--- config.mk ---
export PLATFORM = ihp-sg13g2
export DESIGN_NAME = alu_issue_ctrl
export DESIGN_NICKNAME = d
export VERILOG_FILES = /design/src/rtl/alu_issue_ctrl.sv
export SDC_FILE = /design/constraint.sdc
export NUM_CORES = 1
export LEC_CHECK = 0
export BUFFER_PORTS_ARGS = -buffer_cell sg13g2_buf_2
export CORE_MARGIN = 30
export CORE_UTILIZATION = 50
export DETAILED_ROUTE_END_ITERATION = 16
export PLACE_DENSITY = 0.7
export SLEW_MARGIN = 10
export SYNTH_ARGS = -nofsm -noshare
export SYNTH_HDL_FRONTEND = slang
export SYNTH_SLANG_ARGS = --single-unit
--- constraint.sdc ---
create_clock -name clk -period 6.7 [get_ports clk]
set_clock_uncertainty 0.05 [all_clocks]
set_input_delay 0.67 -clock clk [delete_from_list [all_inputs] [get_ports clk]]
set_output_delay 0.67 -clock clk [all_outputs]
set_load 0.02 [all_outputs]
--- src/rtl/alu_issue_ctrl.sv ---
// ---------------------------------------------------------------------------
// alu_issue_ctrl
// Sequential issue / write-back controller for a 16-bit combinational ALU.
// Holds an NREGS-entry register file. It accepts one instruction at a time
// over a valid/ready handshake, reads both operands, presents them to the
// ALU, captures the result and carry/borrow, and writes the result back.
// It also keeps a sticky overflow flag.
//
// Ports
//   clk, reset                 rising-edge clock, async active-high reset
//   instr_valid / instr_ready  instruction handshake
//   instr_cop/rd/ra/rb         opcode, destination and source registers
//   alu_reg_A/B, alu_cop       registered operands and opcode to the ALU
//   alu_result, alu_OVF        combinational ALU response
//   wb_valid/wb_rd/wb_data     one-cycle write-back report
//   illegal                    one-cycle pulse when an illegal cop is rejected
//   ovf_flag, ovf_clr          sticky overflow flag and its synchronous clear
//   dbg_addr, dbg_data         combinational register-file read port
//
// Optional feature macro: ALU_ISSUE_FWD_EN
//   When defined, a new instruction may also be accepted in WB. Operands
//   that match the register being written back are forwarded from
//   wb_data instead of being read from the register file.
// ---------------------------------------------------------------------------
module alu_issue_ctrl #(
    parameter int INPUT_WIDTH = 16,
    parameter int NREGS       = 8,
    parameter int RA_W        = 3
) (
    input  logic                   clk,
    input  logic                   reset,
    input  logic                   instr_valid,
    output logic                   instr_ready,
    input  logic [3:0]             instr_cop,
    input  logic [RA_W-1:0]        instr_rd,
    input  logic [RA_W-1:0]        instr_ra,
    input  logic [RA_W-1:0]        instr_rb,
    output logic [INPUT_WIDTH-1:0] alu_reg_A,
    output logic [INPUT_WIDTH-1:0] alu_reg_B,
    output logic [3:0]             alu_cop,
    input  logic [INPUT_WIDTH-1:0] alu_result,
    input  logic                   alu_OVF,
    output logic                   wb_valid,
    output logic [RA_W-1:0]        wb_rd,
    output logic [INPUT_WIDTH-1:0] wb_data,
    output logic                   illegal,
    output logic                   ovf_flag,
    input  logic                   ovf_clr,
    input  logic [RA_W-1:0]        dbg_addr,
    output logic [INPUT_WIDTH-1:0] dbg_data
);

    typedef enum logic [1:0] {
        IDLE = 2'd0,
        EXEC = 2'd1,
        WB   = 2'd2
    } state_t;

    localparam logic [3:0] COP_ZERO = 4'b0000;
    localparam logic [3:0] COP_ADD  = 4'b0001;
    localparam logic [3:0] COP_SUB  = 4'b0010;
    localparam logic [3:0] COP_PASS = 4'b0011;
    localparam logic [3:0] COP_EQ   = 4'b0100;

    // Only the five ALU operations with a defined result may be issued.
    function automatic logic cop_is_legal(input logic [3:0] cop);
        logic legal;
        case (cop)
            COP_ZERO, COP_ADD, COP_SUB, COP_PASS, COP_EQ: legal = 1'b1;
            default:                                      legal = 1'b0;
        endcase
        return legal;
    endfunction

    state_t                 state_q, state_d;
    logic [INPUT_WIDTH-1:0] regfile_q [NREGS];
    logic [INPUT_WIDTH-1:0] regfile_d [NREGS];
    logic [INPUT_WIDTH-1:0] alu_a_q, alu_a_d;
    logic [INPUT_WIDTH-1:0] alu_b_q, alu_b_d;
    logic [3:0]             cop_q, cop_d;
    logic [RA_W-1:0]        rd_q, rd_d;
    logic                   wb_valid_q, wb_valid_d;
    logic [RA_W-1:0]        wb_rd_q, wb_rd_d;
    logic [INPUT_WIDTH-1:0] wb_data_q, wb_data_d;
    logic                   illegal_q, illegal_d;
    logic                   ovf_q, ovf_d;
    logic                   ready_s;
    logic                   accept_s;
    logic                   ovf_set_s;
    logic [INPUT_WIDTH-1:0] opnd_a_s, opnd_b_s;

    // Ready decode: IDLE always; WB as well when forwarding is built in.
    always_comb begin
        ready_s = 1'b0;
        case (state_q)
            IDLE:    ready_s = 1'b1;
`ifdef ALU_ISSUE_FWD_EN
            WB:      ready_s = 1'b1;
`else
            WB:      ready_s = 1'b0;
`endif
            EXEC:    ready_s = 1'b0;
            default: ready_s = 1'b0;
        endcase
    end

    // Operand fetch; in WB the register being written has not landed yet,
    // so with forwarding enabled a matching source takes wb_data instead.
    always_comb begin
        opnd_a_s = regfile_q[instr_ra];
        opnd_b_s = regfile_q[instr_rb];
`ifdef ALU_ISSUE_FWD_EN
        if ((state_q == WB) && (instr_ra == wb_rd_q)) begin
            opnd_a_s = wb_data_q;
        end else begin
            opnd_a_s = regfile_q[instr_ra];
        end
        if ((state_q == WB) && (instr_rb == wb_rd_q)) begin
            opnd_b_s = wb_data_q;
        end else begin
            opnd_b_s = regfile_q[instr_rb];
        end
`endif
    end

    // Next-state, datapath and flag logic.
    always_comb begin
        state_d    = state_q;
        regfile_d  = regfile_q;
        alu_a_d    = alu_a_q;
        alu_b_d    = alu_b_q;
        cop_d      = cop_q;
        rd_d       = rd_q;
        wb_valid_d = 1'b0;
        wb_rd_d    = wb_rd_q;
        wb_data_d  = wb_data_q;
        illegal_d  = 1'b0;
        ovf_set_s  = 1'b0;
        accept_s   = instr_valid & ready_s;

        case (state_q)
            IDLE: begin
                state_d = IDLE;
            end
            EXEC: begin
                // Capture the ALU response; wb_* become visible in WB.
                wb_valid_d = 1'b1;
                wb_rd_d    = rd_q;
                wb_data_d  = alu_result;
                if (alu_OVF && ((cop_q == COP_ADD) || (cop_q == COP_SUB))) begin
                    ovf_set_s = 1'b1;
                end else begin
                    ovf_set_s = 1'b0;
                end
                state_d = WB;
            end
            WB: begin
                regfile_d[wb_rd_q] = wb_data_q;
                state_d            = IDLE;
            end
            default: begin
                state_d = IDLE;
            end
        endcase

        // An accepted instruction overrides the default next state; an
        // illegal one only raises the pulse and lets the FSM fall to IDLE.
        if (accept_s) begin
            if (cop_is_legal(instr_cop)) begin
                alu_a_d = opnd_a_s;
                alu_b_d = opnd_b_s;
                cop_d   = instr_cop;
                rd_d    = instr_rd;
                state_d = EXEC;
            end else begin
                illegal_d = 1'b1;
            end
        end else begin
            illegal_d = 1'b0;
        end

        // Set beats clear when both land in the same cycle.
        if (ovf_set_s) begin
            ovf_d = 1'b1;
        end else if (ovf_clr) begin
            ovf_d = 1'b0;
        end else begin
            ovf_d = ovf_q;
        end
    end

    // State and datapath registers.
    always_ff @(posedge clk or posedge reset) begin
        if (reset) begin
            state_q    <= IDLE;
            for (int i = 0; i < NREGS; i++) begin
                regfile_q[i] <= '0;
            end
            alu_a_q    <= '0;
            alu_b_q    <= '0;
            cop_q      <= 4'd0;
            rd_q       <= '0;
            wb_valid_q <= 1'b0;
            wb_rd_q    <= '0;
            wb_data_q  <= '0;
            illegal_q  <= 1'b0;
            ovf_q      <= 1'b0;
        end else begin
            state_q    <= state_d;
            regfile_q  <= regfile_d;
            alu_a_q    <= alu_a_d;
            alu_b_q    <= alu_b_d;
            cop_q      <= cop_d;
            rd_q       <= rd_d;
            wb_valid_q <= wb_valid_d;
            wb_rd_q    <= wb_rd_d;
            wb_data_q  <= wb_data_d;
            illegal_q  <= illegal_d;
            ovf_q      <= ovf_d;
        end
    end

    assign instr_ready = ready_s;
    assign alu_reg_A   = alu_a_q;
    assign alu_reg_B   = alu_b_q;
    assign alu_cop     = cop_q;
    assign wb_valid    = wb_valid_q;
    assign wb_rd       = wb_rd_q;
    assign wb_data     = wb_data_q;
    assign illegal     = illegal_q;
    assign ovf_flag    = ovf_q;
    assign dbg_data    = regfile_q[dbg_addr];

endmodule

# [After elaboration in Yosys (flattened, before gate mapping)]
# Index checks and enable logic that the tools add are counted.
[classes] add_sub_neg=0 n_mul=0 n_div=0 magnitude_cmp=5 n_eq_ne=8 shifts=0 muxes=25 bitwise=5 reduce_logical=8
[ops] op="binary-select mux 16 bit (select 3 bit)" n=3
[ops] op="bitwise mux 128 bit" n=1
[ops] op="2-to-1 mux 16 bit" n=7
[ops] op="demux 16 bit (select 3 bit)" n=1
[ops] op="greater-or-equal comparator 4 bit (second input constant)" n=4
[ops] op="NOT 3 -> 4 bit" n=4
[ops] op="equality test 4 x 2 -> 1 bit (second input constant)" n=3
[ops] op="2-to-1 mux 1 bit" n=10
[ops] op="equality test 4 x 1 -> 1 bit (second input constant)" n=2
[ops] op="2-to-1 mux 2 bit" n=3
[ops] op="OR reduction 5 bit" n=1
[ops] op="equality test 4 x 3 -> 1 bit (second input constant)" n=1
[ops] op="zero test 4 bit" n=1
[ops] op="less-than comparator 4 x 1 -> 1 bit (second input constant)" n=1
[ops] op="equality test 2 x 1 -> 1 bit (second input constant)" n=1
[ops] op="equality test 2 bit (second input constant)" n=1
[ops] op="logical AND 1 bit" n=2
[ops] op="zero test 2 bit" n=1
[ops] op="AND reduction 2 bit" n=1
[ops] op="nonzero test 2 bit" n=1
[ops] op="AND 1 bit" n=1
[ops] op="logical OR 1 bit" n=1
[totals] regBits=191 latchBits=0 ramBits=0 mem_bits_ro=0 in_bits=37 output_inout_bits=75 elab_cells=69 memories=0

# [Logic depth before layout (Yosys ltp)]
# Gate-level depths: netlist of the first run.
[logic_depth] ltp_word=6 mapped_depth=6 depth_no_buf=3

# [Worst setup path before layout of the first run]
# No wires, ideal clock.
[synth_path] kind="input to output" from="input dbg_addr[0]" to="output dbg_data[0]" t_arrival_ps=1412 required_time_ps=5980 slack_ps=4568 stages=4 path_buffers=2 path_cell_list="buf_2 > buf_2 > mux4_1 > mux2_1"
[synth_between] elab_chain_len=4
[synth_rtl] item="start, declared" line_no="49" source="input logic [RA_W-1:0] dbg_addr,"
[synth_rtl] item="NOT 3 -> 4 bit (not written as such)" line_no="232" source="assign dbg_data = regfile_q[dbg_addr];"
[synth_rtl] item="binary-select mux 16 bit (select 3 bit)" line_no="232"
[synth_rtl] item="2-to-1 mux 16 bit (not written as such) (2 in a row)" line_no="232"
[synth_rtl] item="end, declared" line_no="50" source="output logic [INPUT_WIDTH-1:0] dbg_data"
# Every way passes these cells. The select of a mux whose other input is x is not followed.

# [Worst setup path in the final report of the first run]
[layout_path] from="input dbg_addr[0]" to="output dbg_data[11]"
# The elaborated chain is that of the path after synthesis.

==> results.yml, run 1 <==
outcome:
  status: "finished, violations left"
  failed_checks: "fanout limit"
place:
  port_buffers: 111
  place_area_um2: 19240
  post-dp-hpwl_mm: 27.84
  gp_congestion: 0.5256
worst_hold_path:
  hp-class: "reg2reg"
route:
  vias_per_cell: 7.453
  drt_pre_antenna_iters: 4
  avgRoutedWirePerCell_um: 45.40
  drc: 0
  num_vias: 6022
  drtAntennaViolNets: 0
  dr.first_iter.drc_count: 346
  wirelength_mm: 36.69
finish:
  fin_nets: 845
  num_antenna_cells: 0
  final_common_cell: "mux2_1"
  drive_gt1_frac: 0.2500
  mostFrequentLayoutCells: "mux2_1 (192), dfrbpq_1 (190), buf_2 (111)"
  post-route-cell-area_um2: 20760
  fin_util: 0.5749
  syn_to_final_growth_pct: 12.91
timing:
  period_share: 0.4213
  setup_viol: 0
  rsz0062_at_grt: "no"
  min_period_ns: 2.823
  hold_slack_ns: 0.2402
  worst_pin_slew_ns: 0.6127
  setup_tns_ns: 0
  drv_slew: 0
  relSlewSlack: 0.7557
  fanout_violations: 1
  finalHoldViolCount: 0
  max_freq_mhz: 354.3
die:
  rows: 50
  num_io_pins: 112
  die-width_um: 251.7
  well_tap_count: 0
  core_area_um2: 36110
  fp.dieH_um: 251.7
  dieArea_um2: 63380
  start_util: 0.5091
critical_path:
  crit_arrival_ns: 2.10
  crit_required_ns: 5.98
  path_max_fanout: 8
  cp-start-kind: "input port"
  criticalPathCategory: "in2out"
  end_kind: "primary output"
global_route:
  grt_overflow: 0
  grt_pass1_vias: 6609
  grt_max_degree: 17
  antenna_found_initial: 0
  grt_use_total: 0.07729
  grt_pass1_wl_mm: 54.44
pwr:
  leakage_nw: 1127
  switching_share: 0.2246
  power_frac_seq: 0.544
  p_int_mw: 3.601
  clkPwrFrac: 0.227
  total_power_mw: 4.645
  power_density_nw_per_um2: 223.8
  power.switching_mw: 1.043
  combinationalPowerShare: 0.229
  peakVddDrop_v: 0.001417
yosys:
  ys_ff_latch: 190
  synthDistinctLibCells: 22
  synth_fp_nets: 655
  syn_avg_cell_area_um2: 29.75
  synth_area_um2: 18380
  syn_inst: 618
  yosysSeqAreaShare: 0.5063
  synth_warnings: 1
clock_network:
  clk_pin_slew_ns: 0.03
  h-tree-depth: 5
  clock_latency_ns: 0.37
  clkSinkCount: 190
  ctsResizeCount: 0
  postCtsSetupRepairBufs: 0
  numCtsBuffers: 49
  clock_path_buffers: 3
  cts_hold_buf: 0
  cts_tree: "built"
  cts_root_buf: "buf_8"
run:
  maxCapViolCount: 0
-- stage by stage --
step / std cells / worst slack [ns]
finish: 808 / 3.877
global route: 808 / 3.813
CTS: 808 / 3.885
detailed placement: 757 / 3.893
global placement: 757 / 3.926
floorplan: 618 / 2.548
-- cell type report --
cell class / instances / area (um2)
clock buffer: 49 / 1504
clock inverter: 2 / 10.89
fill: 1717 / 15350
inverter: 4 / 21.77
multi-input combinational: 353 / 8187
sequential: 190 / 9308
timing repair buffer: 210 / 1725
-- final timing paths --
| check | startpoint | to | slack, ns | cells after the start |
|---|---|---|---|---|
| min in group asynchronous | reset | regfile_q[109] | 0.58 | 2 |
| worst max register to register | wb_rd[1] | regfile_q[23] | 4.76 | 5 |
| worst min register to register | alu_cop[3] | alu_cop[3] | 0.24 | 1 |
| worst max-delay path | dbg_addr[0] | dbg_data[11] | 3.88 | 6 |
| worst min-delay path | alu_cop[3] | alu_cop[3] | 0.24 | 1 |
| max in group asynchronous | reset | wb_data[5] | 4.59 | 8 |
-- cell usage after synthesis (all sizes together) --
master | instances | area, um2
xor2 | 1 | 14.52
inv | 4 | 21.77
nor4 | 1 | 10.89
mux4 | 96 | 3658
nand4 | 2 | 21.77
nand2b | 3 | 27.22
mux2 | 233 | 4302
and2 | 1 | 9.072
nor3 | 4 | 43.55
dfrbpq | 190 | 9308
o21ai | 2 | 18.14
buf | 71 | 867.3
a21oi | 1 | 9.072
nand2 | 2 | 14.52
nand3b | 1 | 12.70
nor2 | 5 | 36.29
nor2b | 1 | 9.072
-- routing by layer --
metal	GRT usage	routed length [um]	vias to the layer above
Metal1	-	-	3020
Metal2	0.2028	20540	2914
Metal3	0.1157	15520	88
Metal4	0	625	0
Metal5	0	0	-
-- cells by family (layout without fill, tap and decap cells) --
kind of cell | Yosys count | in the layout | synth area share
buffers and inverters | 75 | 265 | 0.04836
and+or+nand+nor | 20 | 20 | 0.01007
AOI/OAI and AO/OA | 3 | 3 | 0.001480
xor gates and xnor gates | 1 | 1 | 0.0007896
DFF | 190 | 190 | 0.5063
muxes | 329 | 329 | 0.4330
-- registers in the layout (all words and copies together) (netlist names) --
name / cells
rd_q: 3
alu_reg_A: 16
regfile_q: 128
state_q: 2
ovf_flag: 1
wb_rd: 3
alu_reg_B: 16
alu_cop: 4
wb_data: 16
illegal: 1
-- worst max-delay path, stage by stage --
cell and delay, ns:
buf_2 0.17, buf_1 0.34, buf_1 0.36, mux4_1 0.32, mux2_1 0.14, buf_2 0.11
-- power by group through the flow --
stage | Sequential [mW] | Combinational, mW | Clock [mW]
after floorplan | 2.51 | 0.751 | 0
after global placement | 2.51 | 1.06 | 0
after detailed placement | 2.54 | 1.08 | 0
after CTS | 2.53 | 1.08 | 1.07
after global routing | 2.58 | 1.14 | 1.11
final | 2.53 | 1.06 | 1.05
Power figures use the tool's default switching activity.
==> run 2: changes to the inputs <==
--- a/config.mk
+++ b/config.mk
@@ -9,7 +9,7 @@
 export CORE_MARGIN = 30
 export CORE_UTILIZATION = 50
 export DETAILED_ROUTE_END_ITERATION = 16
-export PLACE_DENSITY = 0.7
+export PLACE_DENSITY = 0.73
 export SLEW_MARGIN = 10
 export SYNTH_ARGS = -nofsm -noshare
 export SYNTH_HDL_FRONTEND = slang
==> constraint.sdc (replaced) <==
create_clock -name clk -period 2.55 [get_ports clk]
set_clock_uncertainty 0.05 [all_clocks]
set_input_delay 0.255 -clock clk [delete_from_list [all_inputs] [get_ports clk]]
set_output_delay 0.255 -clock clk [all_outputs]
set_load 0.02 [all_outputs]
==> run 2 against run 1 <==
Against the previous run:
- the flow still finishes with violations (fanout limit)
- largest power group unchanged
- hold slack got worse by 0.21 ns
- non-clock buffer count rose by 36
- via count up 3.3%
- count of clock-buffer cells in the layout unchanged
- largest cell class unchanged
- register-to-register slack worse by 3.9 ns
- flip-flop and latch count is the same
- sequential power grew to 2.6 times the previous value
- power rose to 2.6 times the previous value
==> results.yml, run 2 (synthesis gave the netlist of run 1 again) <==
critical_path:
  critPathMaxStageDelay_ns: 0.52
  path_max_fanout: 7
  path_cells: "nand3b_1 -> nor2_1 -> buf_1 -> mux2_2"
  end_kind: "flip-flop"
  criticalPathCategory: "reg2reg"
  cp_num_buf_inv: 1
  slowest_stage: "nor2_1"
  crit_required_ns: 2.75
  cp-start-kind: "flip-flop"
  crit_arrival_ns: 1.89
  critPathTopFamily: "simple AND/OR/NAND/NOR gates"
finish:
  regMostFlops: "regfile_q"
  num_antenna_cells: 0
  num-fill-cells: 1671
  largest_reg_flops: 128
  seqCellArea_um2: 9308
  final_common_cell: "mux2_1"
  multi_input_area_um2: 8187
  drive_gt1_frac: 0.2512
  final_cells: 844
  fin_nets: 881
  mostFrequentLayoutCells: "mux2_1 (192), dfrbpq_1 (190), buf_2 (118)"
  syn_to_final_growth_pct: 15.72
global_route:
  grt_overflow: 0
  grt_pass1_wl_mm: 55.51
  grt_max_degree: 17
  grt_use_total: 0.07929
  antenna_found_initial: 0
  grt_pass1_vias: 6730
place:
  port_buffers: 111
  gp_congestion: 0.5409
  post-dp-hpwl_mm: 28.52
  placed_cells: 768
route:
  drc: 0
  num_vias: 6219
  drtAntennaViolNets: 0
  wirelength_mm: 37.77
  drt_pre_antenna_iters: 4
  vias_per_cell: 7.368
  dr.first_iter.drc_count: 270
  avgRoutedWirePerCell_um: 44.75
clock_network:
  postCtsSetupRepairBufs: 0
  h-tree-depth: 5
  clkSinkCount: 190
  clock_latency_ns: 0.38
  clock_path_buffers: 3
  numCtsBuffers: 49
  cts_root_buf: "buf_8"
  cts_tree: "built"
  clk_pin_slew_ns: 0.03
pwr:
  leakage_nw: 1105
  total_power_mw: 12.29
  switching_share: 0.2279
  combinationalPowerShare: 0.233
  peakVddDrop_v: 0.008984
  p_int_mw: 9.486
  power_density_nw_per_um2: 577.6
  power_frac_seq: 0.540
  clkPwrFrac: 0.227
  power.switching_mw: 2.801
die:
  well_tap_count: 0
  fp.dieH_um: 251.7
  core_area_um2: 36110
  rows: 50
  die-width_um: 251.7
  num_io_pins: 112
  dieArea_um2: 63380
  start_util: 0.5091
timing:
  drv_slew: 0
  setup_viol: 0
  max_freq_mhz: 592.8
  period_share: 0.6616
  finalHoldViolCount: 0
  setup_tns_ns: 0
  worst_pin_slew_ns: 0.6594
  fanout_violations: 1
  rsz0062_at_grt: "no"
  min_period_ns: 1.687
  relSlewSlack: 0.7370
run:
  maxCapViolCount: 0
worst_hold_path:
  hp-class: "in2reg"
outcome:
  failed_checks: "fanout limit"
  status: "finished, violations left"
==> run 2: changes by cell type in the layout (fill, tap and decap cells not counted), sizes merged <==
cell / previous run / this run
buf: 259 / 270
dlygate4sd3: 0 / 25
==> run 2: final cells by class <==
cell class / instances / area share
clock inverters: 2 / 0.0005117
multi-input cells: 353 / 0.3848
flip-flops and latches: 190 / 0.4375
repair buffers: 246 / 0.1053
inverters: 4 / 0.001109
clock buffers: 49 / 0.07070
==> run 2: power groups by stage <==
stage / sequential, mW / clock [mW] / combinational [mW]
2_1_floorplan: 6.55 / 0 / 1.97
3_3_place_gp: 6.57 / 0 / 2.81
3_5_place_dp: 6.66 / 0 / 2.86
4_1_cts: 6.63 / 2.80 / 2.90
5_1_grt: 6.76 / 2.92 / 3.07
6_report: 6.63 / 2.79 / 2.87
==> run 2: path summary, 6_finish.rpt <==
check	slack [ns]	start	depth (start not counted)	endpoint
worst max-delay path	0.86	wb_rd[0]	4	regfile_q[13]
worst max register to register	0.86	wb_rd[0]	4	regfile_q[13]
worst min-delay path	0.03	instr_cop[0]	2	alu_cop[0]
worst min register to register	0.24	alu_cop[3]	1	alu_cop[3]
max in group asynchronous	1.46	reset	6	alu_reg_A[14]
min in group asynchronous	0.13	reset	2	wb_data[3]
==> run 2: worst register-to-register path, stage delays in order, from the launching register on <==
cell and delay (ns):
dfrbpq_1 0.24, nand3b_1 0.22, nor2_1 0.52, buf_1 0.30
mux2_2 0.23
==> run 2: through the flow <==
step | setup WS [ns] | utilization | hold slack, ns | instance area (um2)
finish | 0.8630 | 0.5892 | 0.03327 | 21270
global route | 0.7323 | 0.5892 | 0.006841 | 21270
CTS | 0.8440 | 0.5833 | 0.0001276 | 21060
detailed placement | 0.8268 | 0.5359 | 0.2366 | 19350
global placement | 0.8188 | 0.5359 | 0.2260 | 19350
floorplan | 0.3991 | - | 0.2492 | 18390
==> run 2: repair_timing <==
item                                   4_1_cts  5_1_grt
endpoints found under the hold margin       11       13
hold buffers                                12       13
resized for setup                            0        0
==> run 2: routing by layer <==
| metal | routed length, um | GRT usage |
|---|---|---|
| Metal2 | 20830 | 0.2068 |
| Metal3 | 16240 | 0.1187 |
| Metal4 | 698 | 0.001315 |
| Metal5 | 0 | 0 |
